<file path="config.mk">
export PLATFORM = asap7
export DESIGN_NAME = i2s_playback_ctrl
export DESIGN_NICKNAME = d
export VERILOG_FILES = /design/src/rtl/i2s_playback_ctrl.sv
export SDC_FILE = /design/constraint.sdc
export NUM_CORES = 1
export LEC_CHECK = 0
export ABC_AREA = 1
export BUFFER_PORTS_ARGS = -buffer_cell BUFx4_ASAP7_75t_R
export CAP_MARGIN = 20
export CORE_ASPECT_RATIO = 0.6
export CORE_MARGIN = 3
export CORE_UTILIZATION = 47
export CORNER = WC
export CTS_CLUSTER_DIAMETER = 25
export DETAILED_ROUTE_END_ITERATION = 10
export PLACE_DENSITY = 0.69
export SYNTH_ARGS = -nofsm -noshare
export SYNTH_HDL_FRONTEND = slang
export SYNTH_SLANG_ARGS = --single-unit
</file>
<file path="constraint.sdc">
# times in ps, capacitances in fF
create_clock -name clk -period 530 [get_ports clk]
set_input_delay 106 -clock clk [delete_from_list [all_inputs] [get_ports clk]]
set_output_delay 106 -clock clk [all_outputs]
set_load 2 [all_outputs]
</file>
<file path="src/rtl/i2s_playback_ctrl.sv">
// Playback sequencer: fetches samples start_addr..end_addr from a synchronous RAM and feeds the I2S transmitter.
// Optional loop counter output is enabled with `define I2S_PLAY_LOOP_CNT_EN.
module i2s_playback_ctrl #(
    parameter int ADDR_WIDTH  = 16,
    parameter int DATA_WIDTH  = 16,
    parameter int MEM_LATENCY = 1
) (
    input  logic                  clk,
    input  logic                  rst_n,
    input  logic                  play,
    input  logic                  stop,
    input  logic                  loop_en,
    input  logic [ADDR_WIDTH-1:0] start_addr,
    input  logic [ADDR_WIDTH-1:0] end_addr,
    output logic [ADDR_WIDTH-1:0] mem_addr,
    output logic                  mem_rd,
    input  logic [DATA_WIDTH-1:0] mem_rdata,
    output logic                  i2s_start,
    output logic [DATA_WIDTH-1:0] i2s_sample,
    input  logic                  i2s_inc_mem,
    output logic                  busy,
    output logic                  done,
    output logic                  underrun,
    output logic                  cfg_err
`ifdef I2S_PLAY_LOOP_CNT_EN
    ,
    output logic [7:0]            loop_cnt
`endif
);

    typedef enum logic [1:0] {S_IDLE, S_FETCH, S_PLAY, S_DRAIN} state_t;

    localparam logic [2:0] LAT = 3'(MEM_LATENCY);

    state_t                state_q, state_d;
    logic [ADDR_WIDTH-1:0] start_q, start_d;
    logic [ADDR_WIDTH-1:0] end_q, end_d;
    logic [ADDR_WIDTH-1:0] mem_addr_q, mem_addr_d;
    logic                  mem_rd_q, mem_rd_d;
    logic                  pending_q, pending_d;
    logic [2:0]            cnt_q, cnt_d;
    logic                  valid_q, valid_d;
    logic                  i2s_start_q, i2s_start_d;
    logic [DATA_WIDTH-1:0] sample_q, sample_d;
    logic                  done_q, done_d;
    logic                  underrun_q, underrun_d;
    logic                  cfg_err_q, cfg_err_d;
`ifdef I2S_PLAY_LOOP_CNT_EN
    logic [7:0]            loop_cnt_q, loop_cnt_d;
`endif

    logic fetch_done;

    // A read issued at edge E is captured at edge E+MEM_LATENCY+1, once cnt has run down to zero.
    assign fetch_done = pending_q && (cnt_q == 3'd0);

    always_comb begin
        // NOTE: every _d gets a default first so no path through this block can infer a latch.
        state_d     = state_q;
        start_d     = start_q;
        end_d       = end_q;
        mem_addr_d  = mem_addr_q;
        mem_rd_d    = 1'b0;
        pending_d   = pending_q;
        cnt_d       = cnt_q;
        valid_d     = valid_q;
        i2s_start_d = i2s_start_q;
        sample_d    = sample_q;
        done_d      = 1'b0;
        underrun_d  = 1'b0;
        cfg_err_d   = 1'b0;
`ifdef I2S_PLAY_LOOP_CNT_EN
        loop_cnt_d  = loop_cnt_q;
`endif

        if (pending_q && (cnt_q != 3'd0)) begin
            cnt_d = cnt_q - 3'd1;
        end

        if ((state_q != S_IDLE) && stop) begin
            // Abort: any in-flight read is dropped by clearing pending; the last sample is held.
            state_d     = S_IDLE;
            i2s_start_d = 1'b0;
            valid_d     = 1'b0;
            pending_d   = 1'b0;
            cnt_d       = 3'd0;
        end else begin
            case (state_q)
                S_IDLE: begin
                    if (play && !stop) begin
                        if (start_addr <= end_addr) begin
                            start_d    = start_addr;
                            end_d      = end_addr;
                            mem_addr_d = start_addr;
                            mem_rd_d   = 1'b1;
                            pending_d  = 1'b1;
                            cnt_d      = LAT;
                            state_d    = S_FETCH;
`ifdef I2S_PLAY_LOOP_CNT_EN
                            loop_cnt_d = 8'd0;
`endif
                        end else begin
                            cfg_err_d = 1'b1;
                        end
                    end
                end
                S_FETCH: begin
                    if (fetch_done) begin
                        sample_d    = mem_rdata;
                        valid_d     = 1'b1;
                        pending_d   = 1'b0;
                        i2s_start_d = 1'b1;
                        state_d     = S_PLAY;
                    end
                end
                S_PLAY: begin
                    if (fetch_done) begin
                        sample_d  = mem_rdata;
                        valid_d   = 1'b1;
                        pending_d = 1'b0;
                    end
                    if (i2s_inc_mem) begin
                        if (!valid_q) begin
                            // A fetch is already outstanding; let it land rather than issuing another.
                            underrun_d = 1'b1;
                        end else begin
                            valid_d = 1'b0;
                            if (mem_addr_q != end_q) begin
                                mem_addr_d = mem_addr_q + ADDR_WIDTH'(1);
                                mem_rd_d   = 1'b1;
                                pending_d  = 1'b1;
                                cnt_d      = LAT;
                            end else if (loop_en) begin
                                mem_addr_d = start_q;
                                mem_rd_d   = 1'b1;
                                pending_d  = 1'b1;
                                cnt_d      = LAT;
`ifdef I2S_PLAY_LOOP_CNT_EN
                                if (loop_cnt_q != 8'hFF) loop_cnt_d = loop_cnt_q + 8'd1;
`endif
                            end else begin
                                sample_d = '0;
                                state_d  = S_DRAIN;
                            end
                        end
                    end
                end
                S_DRAIN: begin
                    if (i2s_inc_mem) begin
                        i2s_start_d = 1'b0;
                        done_d      = 1'b1;
                        state_d     = S_IDLE;
                    end
                end
                default: state_d = S_IDLE;
            endcase
        end
    end

    // NOTE: sequential state uses non-blocking assignments so every register updates from pre-edge values.
    always_ff @(posedge clk or negedge rst_n) begin
        if (!rst_n) begin
            state_q     <= S_IDLE;
            start_q     <= '0;
            end_q       <= '0;
            mem_addr_q  <= '0;
            mem_rd_q    <= 1'b0;
            pending_q   <= 1'b0;
            cnt_q       <= 3'd0;
            valid_q     <= 1'b0;
            i2s_start_q <= 1'b0;
            sample_q    <= '0;
            done_q      <= 1'b0;
            underrun_q  <= 1'b0;
            cfg_err_q   <= 1'b0;
`ifdef I2S_PLAY_LOOP_CNT_EN
            loop_cnt_q  <= 8'd0;
`endif
        end else begin
            state_q     <= state_d;
            start_q     <= start_d;
            end_q       <= end_d;
            mem_addr_q  <= mem_addr_d;
            mem_rd_q    <= mem_rd_d;
            pending_q   <= pending_d;
            cnt_q       <= cnt_d;
            valid_q     <= valid_d;
            i2s_start_q <= i2s_start_d;
            sample_q    <= sample_d;
            done_q      <= done_d;
            underrun_q  <= underrun_d;
            cfg_err_q   <= cfg_err_d;
`ifdef I2S_PLAY_LOOP_CNT_EN
            loop_cnt_q  <= loop_cnt_d;
`endif
        end
    end

    assign mem_addr   = mem_addr_q;
    assign mem_rd     = mem_rd_q;
    assign i2s_start  = i2s_start_q;
    assign i2s_sample = sample_q;
    assign busy       = (state_q != S_IDLE);
    assign done       = done_q;
    assign underrun   = underrun_q;
    assign cfg_err    = cfg_err_q;
`ifdef I2S_PLAY_LOOP_CNT_EN
    assign loop_cnt   = loop_cnt_q;
`endif

endmodule

</file>
==> results of run 1 <==
## cell usage in the layout, fill, tap and decap left out, types with 3 or more instances in the layout
master | netlist | final
TIEHIx1 | 1 | 76
OAI21x1 | 38 | 38
XNOR2x1 | 7 | 7
AND3x1 | 12 | 12
INVx2 | 7 | 7
NAND2x1 | 46 | 46
BUFx2 | 13 | 12
BUFx6f | 4 | 5
NOR2x1 | 92 | 92
AO21x1 | 71 | 71
INVx1 | 91 | 91
AND2x2 | 17 | 17
NOR2x2 | 5 | 5
OA21x2 | 13 | 13
NAND3x1 | 5 | 5
AND4x1 | 3 | 3
AOI21x1 | 44 | 44
XOR2x2 | 10 | 10
BUFx4 | 0 | 100
XNOR2x2 | 12 | 12
DFFASRHQNx1 | 76 | 76
BUFx3 | 6 | 3
NAND2x2 | 3 | 3
## flip-flops by register name, summed over array words and instances, names as in the netlist
signal,count
done,1
pending_q,1
end_q,16
cnt_q,3
mem_rd,1
valid_q,1
i2s_start,1
cfg_err,1
underrun,1
state_q,2
i2s_sample,16
start_q,16
mem_addr,16
## cell type report
type | instances | share of cell area
clock inverter | 3 | 0.00269
tie | 76 | 0.0360
inverter | 98 | 0.0475
tap | 70 | 0.0221
multi-input combinational | 392 | 0.442
timing repair buffer | 113 | 0.123
sequential | 76 | 0.312
clock buffer | 11 | 0.0144
## cells by family (layout without fill, tap and decap cells)
group | count (synthesis) | after routing
AO/OA/AOI/OAI | 172 | 172
adder cells (fa/ha/maj) | 1 | 1
buffers and inverters | 122 | 225
AND/OR/NAND/NOR | 188 | 188
flip-flops | 76 | 76
XOR/XNOR | 31 | 31
other | 1 | 76
## routing by layer
layer  up-vias  track usage  share of wire
M1        2119            -              -
M2        2949        0.138           0.40
M3         334        0.102           0.41
M4          86       0.0275           0.12
M5           0       0.0214          0.065
M6           0            0              0
M7           -            0              0
## worst paths after layout
check / start / end / slack [ps] / depth (start not counted)
setup / recovery: mem_addr[1] / cnt_q[0] / 30 / 10
hold / removal: rst_n / i2s_sample[12] / 42 / 1
setup reg to reg: mem_addr[1] / cnt_q[0] / 30 / 10
hold reg to reg: valid_q / underrun / 107 / 1
max in group asynchronous: rst_n / end_q[15] / 352 / 2
min in group clk: end_addr[13] / end_q[13] / 52 / 2
## critical path, stage by stage (launching register included)
cell,delay [ps]
DFFASRHQNx1,123
XOR2x2,66
NOR2x1,20
NAND3x1,22
NOR2x1,33
AND2x4,41
AOI21x1,28
OAI21x1,26
BUFx3,53
INVx1,29
AO21x1,28
## power by group
group | switching [mW] | internal (mW) | total, mW
Sequential | 0.0475 | 0.219 | 0.267
Clock | 0.0465 | 0.0385 | 0.0850
Combinational | 0.208 | 0.223 | 0.431
==> results.toml, run 1 <==
[die]
fp.dieH_um = 15.9
core_um2 = 155
die_w_um = 22.4
initial_utilization = 0.493
num_rows = 35
die_area_um2 = 356
io_pins = 92

[job]
max_cap_violations = 0

[timing]
period_needed_ps = 500
skew_ps = 6.63
holdWs_ps = 42.4
fin_ws_ps = 30.2
setup_viol = 0
fin_tns_setup_ps = 0
max_slew_margin = 0.355
fmax_mhz = 2000
slew_viol_final = 0
hold_viol = 0
tightest_slew_ps = 206
timing.final.crit_share = 0.943
rsz0062_at_grt = "no"

[layout]
final_cell_count_no_fill = 839
multiInputGateArea_um2 = 40.8
nets = 820
postLayoutCoreUtil = 0.597
ff_latch_area_um2 = 28.8
n_antenna_cell = 0
stdcell_area_um2 = 92.3
syn2layout_area_growth_pct = 21.1
drive_gt1_frac = 0.256
fillers = 884

[clock_tree]
clk_pin_slew_ps = 38
hold_buffers = 0
cts_buffers = 9
root_buffer = "BUFx4"
cts_tree = "built"
cts_setup_buffers = 0
cts_resized = 0
worstSkewPairLatency_ps = 93
clockBufferDepth = 2
h-tree-depth = 3
clock-sinks = 76

[place]
hpwlAfterDp_um = 1400
placed_cells = 823
dp_slack_ps = -9.56
place.gp.congestion = 0.550
place_area_um2 = 90.6
io_buffer_count = 91

[global_route]
grt_pass1_wl_um = 2680
grt_max_degree = 53
grt_pass1_vias = 4978
track_usage = 0.0588
gr-total-overflow = 0

[synthesis]
synth_adder_area_share = 0.00172
synth-compound-area-share = 0.237
synth-xor-area-share = 0.0670
synthTopCellsByArea = "DFFASRHQNx1 38%, NOR2x1 11%, AO21x1 8.2%, AOI21x1 6.7%, OAI21x1 5.8%"
synth_top_area_cell = "DFFASRHQNx1"
seq_area_frac_synth = 0.378
yosys.cell_types.count = 34
synth_warnings = 1
synth_most_common_cell = "NOR2x1"
synth_comb_area_leader = "compound AO/OA/AOI/OAI gates"
synth_seq_cells = 76
synthCells = 591
synthTopCellsByCount = "92 x NOR2x1, 91 x INVx1, 76 x DFFASRHQNx1"
synth_flop_cell = "DFFASRHQNx1"
async_flop_share = 1.00
syn_area_um2 = 76.2
synth-simple-area-share = 0.230
synth_top_area_share = 0.378
postSynthAreaPerCell_um2 = 0.129

[detailed_routing]
finalWirelength_um = 1730
route.detailed.drc = 0
avgViaCountPerCell = 6.54
drt_iter0_markers = 71
vias = 5488
wl_m2_um = 695
postRouteAntennaNets = 0
wl_m3_um = 715
wl_per_cell_um = 2.06
wl_m4_um = 206
dr.pass1.iters = 4

[worst_setup_path]
cp_max_fo = 10
worstSetupPathType = "flip-flop to flip-flop"
end_kind = "flip-flop"
cp.arrival_ps = 564
required_ps = 594
critPathLaunchType = "flip-flop"

[power]
leakagePower_nw = 886
vdd_ir_drop_max_uv = 3450
cellPowerDensity_nw_per_um2 = 8480
p_total_uw = 783

[outcome]
status = "complete, no violations"

[worst_hold_path]
hold_class = "input port to asynchronous set/reset pin"
(Power assumes the default switching activity.)
==> run 2: changes to the inputs <==
--- a/config.mk
+++ b/config.mk
@@ -15,6 +15,7 @@
 export CTS_CLUSTER_DIAMETER = 25
 export DETAILED_ROUTE_END_ITERATION = 10
 export PLACE_DENSITY = 0.69
+export REMOVE_ABC_BUFFERS = 1
 export SYNTH_ARGS = -nofsm -noshare
 export SYNTH_HDL_FRONTEND = slang
 export SYNTH_SLANG_ARGS = --single-unit
==> run 2 against run 1 <==
  * Sequential power hardly changed
  * Worst hold slack worse by 5.0 ps
  * Worst setup slack worse by 14 ps
  * Clock power is 5.6% higher
  * Via count is 2.1% higher
  * Clock skew is 1.1 ps higher
  * Core utilization is 0.88 points higher
  * Critical path type unchanged
==> results.toml, run 2 (synthesized netlist as in run 1, its figures left out) <==
[worst_setup_path]
required_ps = 593
cp.arrival_ps = 576
crit_chain = "XNOR2x2 -> AND4x1 -> AND2x2 -> AND2x4 -> AOI21x1 -> OAI21x1 -> BUFx6f -> NAND2x1 -> OAI21x1"
crit_buf_inv = 1
cp_slowest_cell = "DFFASRHQNx1"
cp_max_fo = 14
critPathLaunchType = "flip-flop"
path_common_cell = "OAI21x1"
slowest_delay_ps = 115
crit_family = "simple AND/OR/NAND/NOR gates"
worstSetupPathType = "flip-flop to flip-flop"
end_kind = "flip-flop"

[timing]
fmax_mhz = 1950
period_needed_ps = 514
timing.final.crit_share = 0.969
tightest_slew_ps = 212
skew_ps = 7.77
max_slew_margin = 0.338
slew_viol_final = 0
hold_viol = 0
holdWs_ps = 37.4
rsz0062_at_grt = "no"
setup_viol = 0

[power]
power_switching_uw = 307
clockPowerShare = 0.113
p_total_uw = 793
combinationalPowerShare = 0.551
p_sw_frac = 0.387
leakagePower_nw = 914
p_int_uw = 485
cellPowerDensity_nw_per_um2 = 8470
p_seq_frac = 0.336
vdd_ir_drop_max_uv = 3270

[global_route]
gr-total-overflow = 0
track_usage = 0.0596
grt_max_degree = 53
grt_pass1_wl_um = 2720
grt_pass1_vias = 5138

[clock_tree]
hold_buffers = 0
worstSkewPairLatency_ps = 95
cts_tree = "built"
cts_setup_buffers = 0
cts_resized = 0
clockBufferDepth = 2
clock-sinks = 76
cts_buffers = 9
clk_pin_slew_ps = 40
h-tree-depth = 3
root_buffer = "BUFx4"

[layout]
final_common_cell = "BUFx4"
nets = 830
postLayoutCoreUtil = 0.606
final_cell_mix = "100 x BUFx4, 92 x NOR2x1, 91 x INVx1, 76 x DFFASRHQNx1, 76 x TIEHIx1"
fillers = 824
final_cell_count_no_fill = 851
drive_gt1_frac = 0.268
n_antenna_cell = 0
syn2layout_area_growth_pct = 22.9

[detailed_routing]
avgViaCountPerCell = 6.59
wl_per_cell_um = 2.05
dr.pass1.iters = 2
postRouteAntennaNets = 0
vias = 5604
finalWirelength_um = 1750
drt_iter0_markers = 116
route.detailed.drc = 0

[die]
die_w_um = 22.4
fp.dieH_um = 15.9
core_um2 = 155
initial_utilization = 0.493
num_rows = 35
io_pins = 92
die_area_um2 = 356

[place]
hpwlAfterDp_um = 1430
io_buffer_count = 91
place.gp.congestion = 0.564
placed_cells = 834

[worst_hold_path]
hold_class = "input port to asynchronous set/reset pin"

[outcome]
status = "complete, no violations"

[job]
max_cap_violations = 0
[run 2: cell types whose count changed in the layout (fill, tap and decap cells not counted), moves of 2 or more]
cell | previous run | this run
BUFx6f | 5 | 10
INVx4 | 0 | 2
BUFx2 | 12 | 21
BUFx5 | 2 | 0
[run 2: cell type report]
cell class	instances	area (um2)	area share
repair buffers	123	12.4	0.132
clock buffers	12	1.37	0.0146
multi-input cells	392	40.8	0.435
flip-flops and latches	76	28.8	0.308
clock inverters	4	0.569	0.00607
well taps	70	2.04	0.0218
inverters	98	4.39	0.0469
tie cells	76	3.32	0.0355
[run 2: power by group through the flow]
stage | logic, mW | clock network [mW] | registers, mW
floorplan | 0.327 | 0 | 0.266
global placement | 0.434 | 0 | 0.270
detailed placement | 0.438 | 0 | 0.270
CTS | 0.440 | 0.0910 | 0.267
global route | 0.462 | 0.0948 | 0.270
finish | 0.437 | 0.0898 | 0.267
[run 2: final timing paths]
| path | to | slack [ps] | cells past startpoint | from |
|---|---|---|---|---|
| max | mem_addr[6] | 16 | 9 | mem_addr[12] |
| max reg2reg | mem_addr[6] | 16 | 9 | mem_addr[12] |
| min | i2s_sample[5] | 37 | 1 | rst_n |
| min in group clk | underrun | 48 | 2 | i2s_inc_mem |
| min reg2reg | underrun | 97 | 1 | valid_q |
| max in group asynchronous | end_q[9] | 359 | 2 | rst_n |
[run 2: per-stage QoR]
stage               TNS (ps)  cell area (um2)  worst slack [ps]
floorplan             -17331             77.3              -505
global placement           0             91.6              3.73
detailed placement     -56.4             91.6             -5.72
CTS                        0             93.6              17.7
global route               0             93.7              6.49
finish                     0             93.7              16.3
[run 2: per-layer routing]
layer | vias to the layer above | global-route usage | wire length, um
M7 | - | 0 | 0
M2 | 3046 | 0.139 | 678
M1 | 2140 | - | -
M4 | 81 | 0.0270 | 209
M3 | 337 | 0.108 | 773
M6 | 0 | 0 | 0
M5 | 0 | 0.0179 | 87
==> run 3: changes to the inputs <==
--- a/config.mk
+++ b/config.mk
@@ -5,7 +5,7 @@
 export SDC_FILE = /design/constraint.sdc
 export NUM_CORES = 1
 export LEC_CHECK = 0
-export ABC_AREA = 1
+export ABC_AREA = 0
 export BUFFER_PORTS_ARGS = -buffer_cell BUFx4_ASAP7_75t_R
 export CAP_MARGIN = 20
 export CORE_ASPECT_RATIO = 0.6
@@ -14,7 +14,7 @@
 export CORNER = WC
 export CTS_CLUSTER_DIAMETER = 25
 export DETAILED_ROUTE_END_ITERATION = 10
-export PLACE_DENSITY = 0.69
+export PLACE_DENSITY = 0.7
 export REMOVE_ABC_BUFFERS = 1
 export SYNTH_ARGS = -nofsm -noshare
 export SYNTH_HDL_FRONTEND = slang
==> run 3 against run 2 <==
  * The run now ends with setup timing unresolved
  * Fmax decreased by 11%
  * Global-route usage increased by 0.56 points
  * Via count about the same
  * Synthesized area decreased by 8.1%
  * Synthesized cell count decreased by 13%
  * Cell count decreased by 2.7%
  * Register-to-register slack got worse by 61 ps
  * Clock skew decreased by 0.89 ps
  * Largest cell class unchanged
==> results.toml, run 3 <==
[outcome]
status = "complete, but fails checks"
failed_checks = "setup timing"

[place]
hpwlAfterDp_um = 1460
io_buffer_count = 91
place.gp.congestion = 0.561
place_area_um2 = 88.9

[global_route]
track_usage = 0.0652
grt_pass1_vias = 5154
grt_pass1_wl_um = 2830
gr-total-overflow = 0
grt.busiest_layer = "M2"
grt_max_degree = 58
grtUsagem3 = 0.110
gr-usage-m4 = 0.0305
m2_usage = 0.156

[worst_setup_path]
r2r_end = "mem_addr[3]"
r2r_slack_ps = -44
rr_worst_depth = 9
worstReg2RegStart = "mem_addr[0]"
crit_chain = "XOR2x1 -> OR4x1 -> OR5x1 -> OR3x1 -> OAI21x1 -> AO32x1 -> BUFx6f -> AO21x1 -> OA21x2"
slowest_delay_ps = 110
worstSetupPathType = "flip-flop to flip-flop"
startpoint = "mem_addr[0]"
required_ps = 594
cp_slowest_cell = "DFFASRHQNx1"
worstSetupPathDepth = 9
end_kind = "flip-flop"
cp_max_fo = 12
cp.arrival_ps = 639
critPathLaunchType = "flip-flop"
crit_family = "simple AND/OR/NAND/NOR gates"
crit_buf_inv = 1
crit_end = "mem_addr[3]"

[die]
fp.dieH_um = 15.5
die_w_um = 21.8
num_rows = 34
io_pins = 92
die_area_um2 = 336
core_um2 = 144
initial_utilization = 0.485

[timing]
tightest_slew_ps = 221
hold_viol = 0
holdWs_ps = 46.4
max_slew_margin = 0.308
rsz0062_at_grt = "yes"
skew_ps = 6.88
setup_viol = 37
period_needed_ps = 574
timing.final.crit_share = 1.08
fmax_mhz = 1740
slew_viol_final = 0
fin_ws_ps = -44.5

[power]
cellPowerDensity_nw_per_um2 = 8390
leakagePower_nw = 949
vdd_ir_drop_max_uv = 2590

[synthesis]
synth_seq_cells = 76
synth_flop_cell = "DFFASRHQNx1"
syn_area_um2 = 70.0
synth_top_area_share = 0.411
synth_most_common_cell = "DFFASRHQNx1"
postSynthAreaPerCell_um2 = 0.136
synthCells = 514
yosys.cell_types.count = 34
synth_top_area_cell = "DFFASRHQNx1"
synthTopCellsByCount = "76 x DFFASRHQNx1, 68 x INVx1, 56 x AO21x1"
synth_warnings = 1
async_flop_share = 1.00
seq_area_frac_synth = 0.411
synthTopCellsByArea = "DFFASRHQNx1 41%, AO21x1 7.0%, NOR2x1 5.1%, XNOR2x2 5.0%, OA211x2 4.8%"

[layout]
multiInputGateArea_um2 = 34.8
fillers = 771
n_antenna_cell = 0
nets = 810
stdcell_area_um2 = 91.6
drive_gt1_frac = 0.420
final_cell_mix = "100 x BUFx4, 86 x BUFx2, 76 x DFFASRHQNx1, 76 x TIEHIx1, 67 x INVx1"
ff_latch_area_um2 = 28.8
final_common_cell = "BUFx4"
syn2layout_area_growth_pct = 30.8

[detailed_routing]
avgViaCountPerCell = 6.77
wl_m2_um = 709
postRouteAntennaNets = 0
wl_per_cell_um = 2.24
wl_m4_um = 272
drt_iter0_markers = 155
finalWirelength_um = 1860
dr.pass1.iters = 4
vias = 5603
wl_m3_um = 764
route.detailed.drc = 0

[clock_tree]
clockBufferDepth = 2
hold_buffers = 0
cts_tree = "built"
cts_buffers = 9
h-tree-depth = 3
clk_pin_slew_ps = 36
worstSkewPairLatency_ps = 93
root_buffer = "BUFx4"
clock-sinks = 76

[job]
max_cap_violations = 0

[worst_hold_path]
hold_class = "input port to asynchronous set/reset pin"
run 3: how the worst min path moves through the flow:
stage	start	slack, ps	cells past startpoint	end
2_1_floorplan	start_q[7]	78	1	start_q[7]
3_3_place_gp	start_q[7]	81	1	start_q[7]
3_5_place_dp	start_q[7]	84	1	start_q[7]
4_1_cts	i2s_inc_mem	49	2	underrun
5_1_grt	i2s_inc_mem	47	2	underrun
6_report	rst_n	46	1	done
run 3: what timing repair did:
item / 4_1_cts / 5_1_grt
gates cloned: 1 / 0
setup endpoints to repair: 37 / 37
setup buffers: 8 / 4
pin swaps: 15 / 5
gates resized for setup: 7 / 4
run 3: layout make-up:
type | instances | share of cell area
inverters | 68 | 0.0326
well taps | 68 | 0.0216
tie cells | 76 | 0.0363
multi-input cells | 325 | 0.380
clock buffers | 14 | 0.0166
flip-flops and latches | 76 | 0.315
clock inverters | 1 | 0.000796
repair buffers | 200 | 0.198
run 3: kinds of logic (layout without fill, tap and decap cells):
family / count (synthesis) / after routing / share of synthesized area
fa+ha+maj: 1 / 1 / 0.00187
xor+xnor: 39 / 39 / 0.0895
other cells: 1 / 76 / 0.000625
simple gates: 149 / 149 / 0.193
buf+inv: 112 / 283 / 0.0929
compound gates: 136 / 136 / 0.211
flops: 76 / 76 / 0.411
run 3: routing by layer:
metal / vias to the layer above / share of wire
M6: 0 / 0
M3: 457 / 0.41
M2: 2971 / 0.38
M5: 0 / 0.060
M7: - / 0
M4: 69 / 0.15
M1: 2106 / -
run 3: where the power goes:
part | leakage, nW | switching, mW | internal [mW] | total [mW]
combinational | 742 | 0.179 | 0.242 | 0.421
sequential | 181 | 0.0487 | 0.215 | 0.264
clock | 26.3 | 0.0438 | 0.0399 | 0.0837
run 3: stage by stage:
step	util	total power, mW	setup WS [ps]	instances	TNS, ps
after floorplan	-	0.530	-296	545	-16612
after global placement	0.616	0.672	-65.4	801	-2979
after detailed placement	0.616	0.677	-73.4	801	-3421
after CTS	0.632	0.767	-40.4	825	-1140
after global routing	0.635	0.797	-54.7	828	-1683
final	0.635	0.769	-44.5	828	-1270
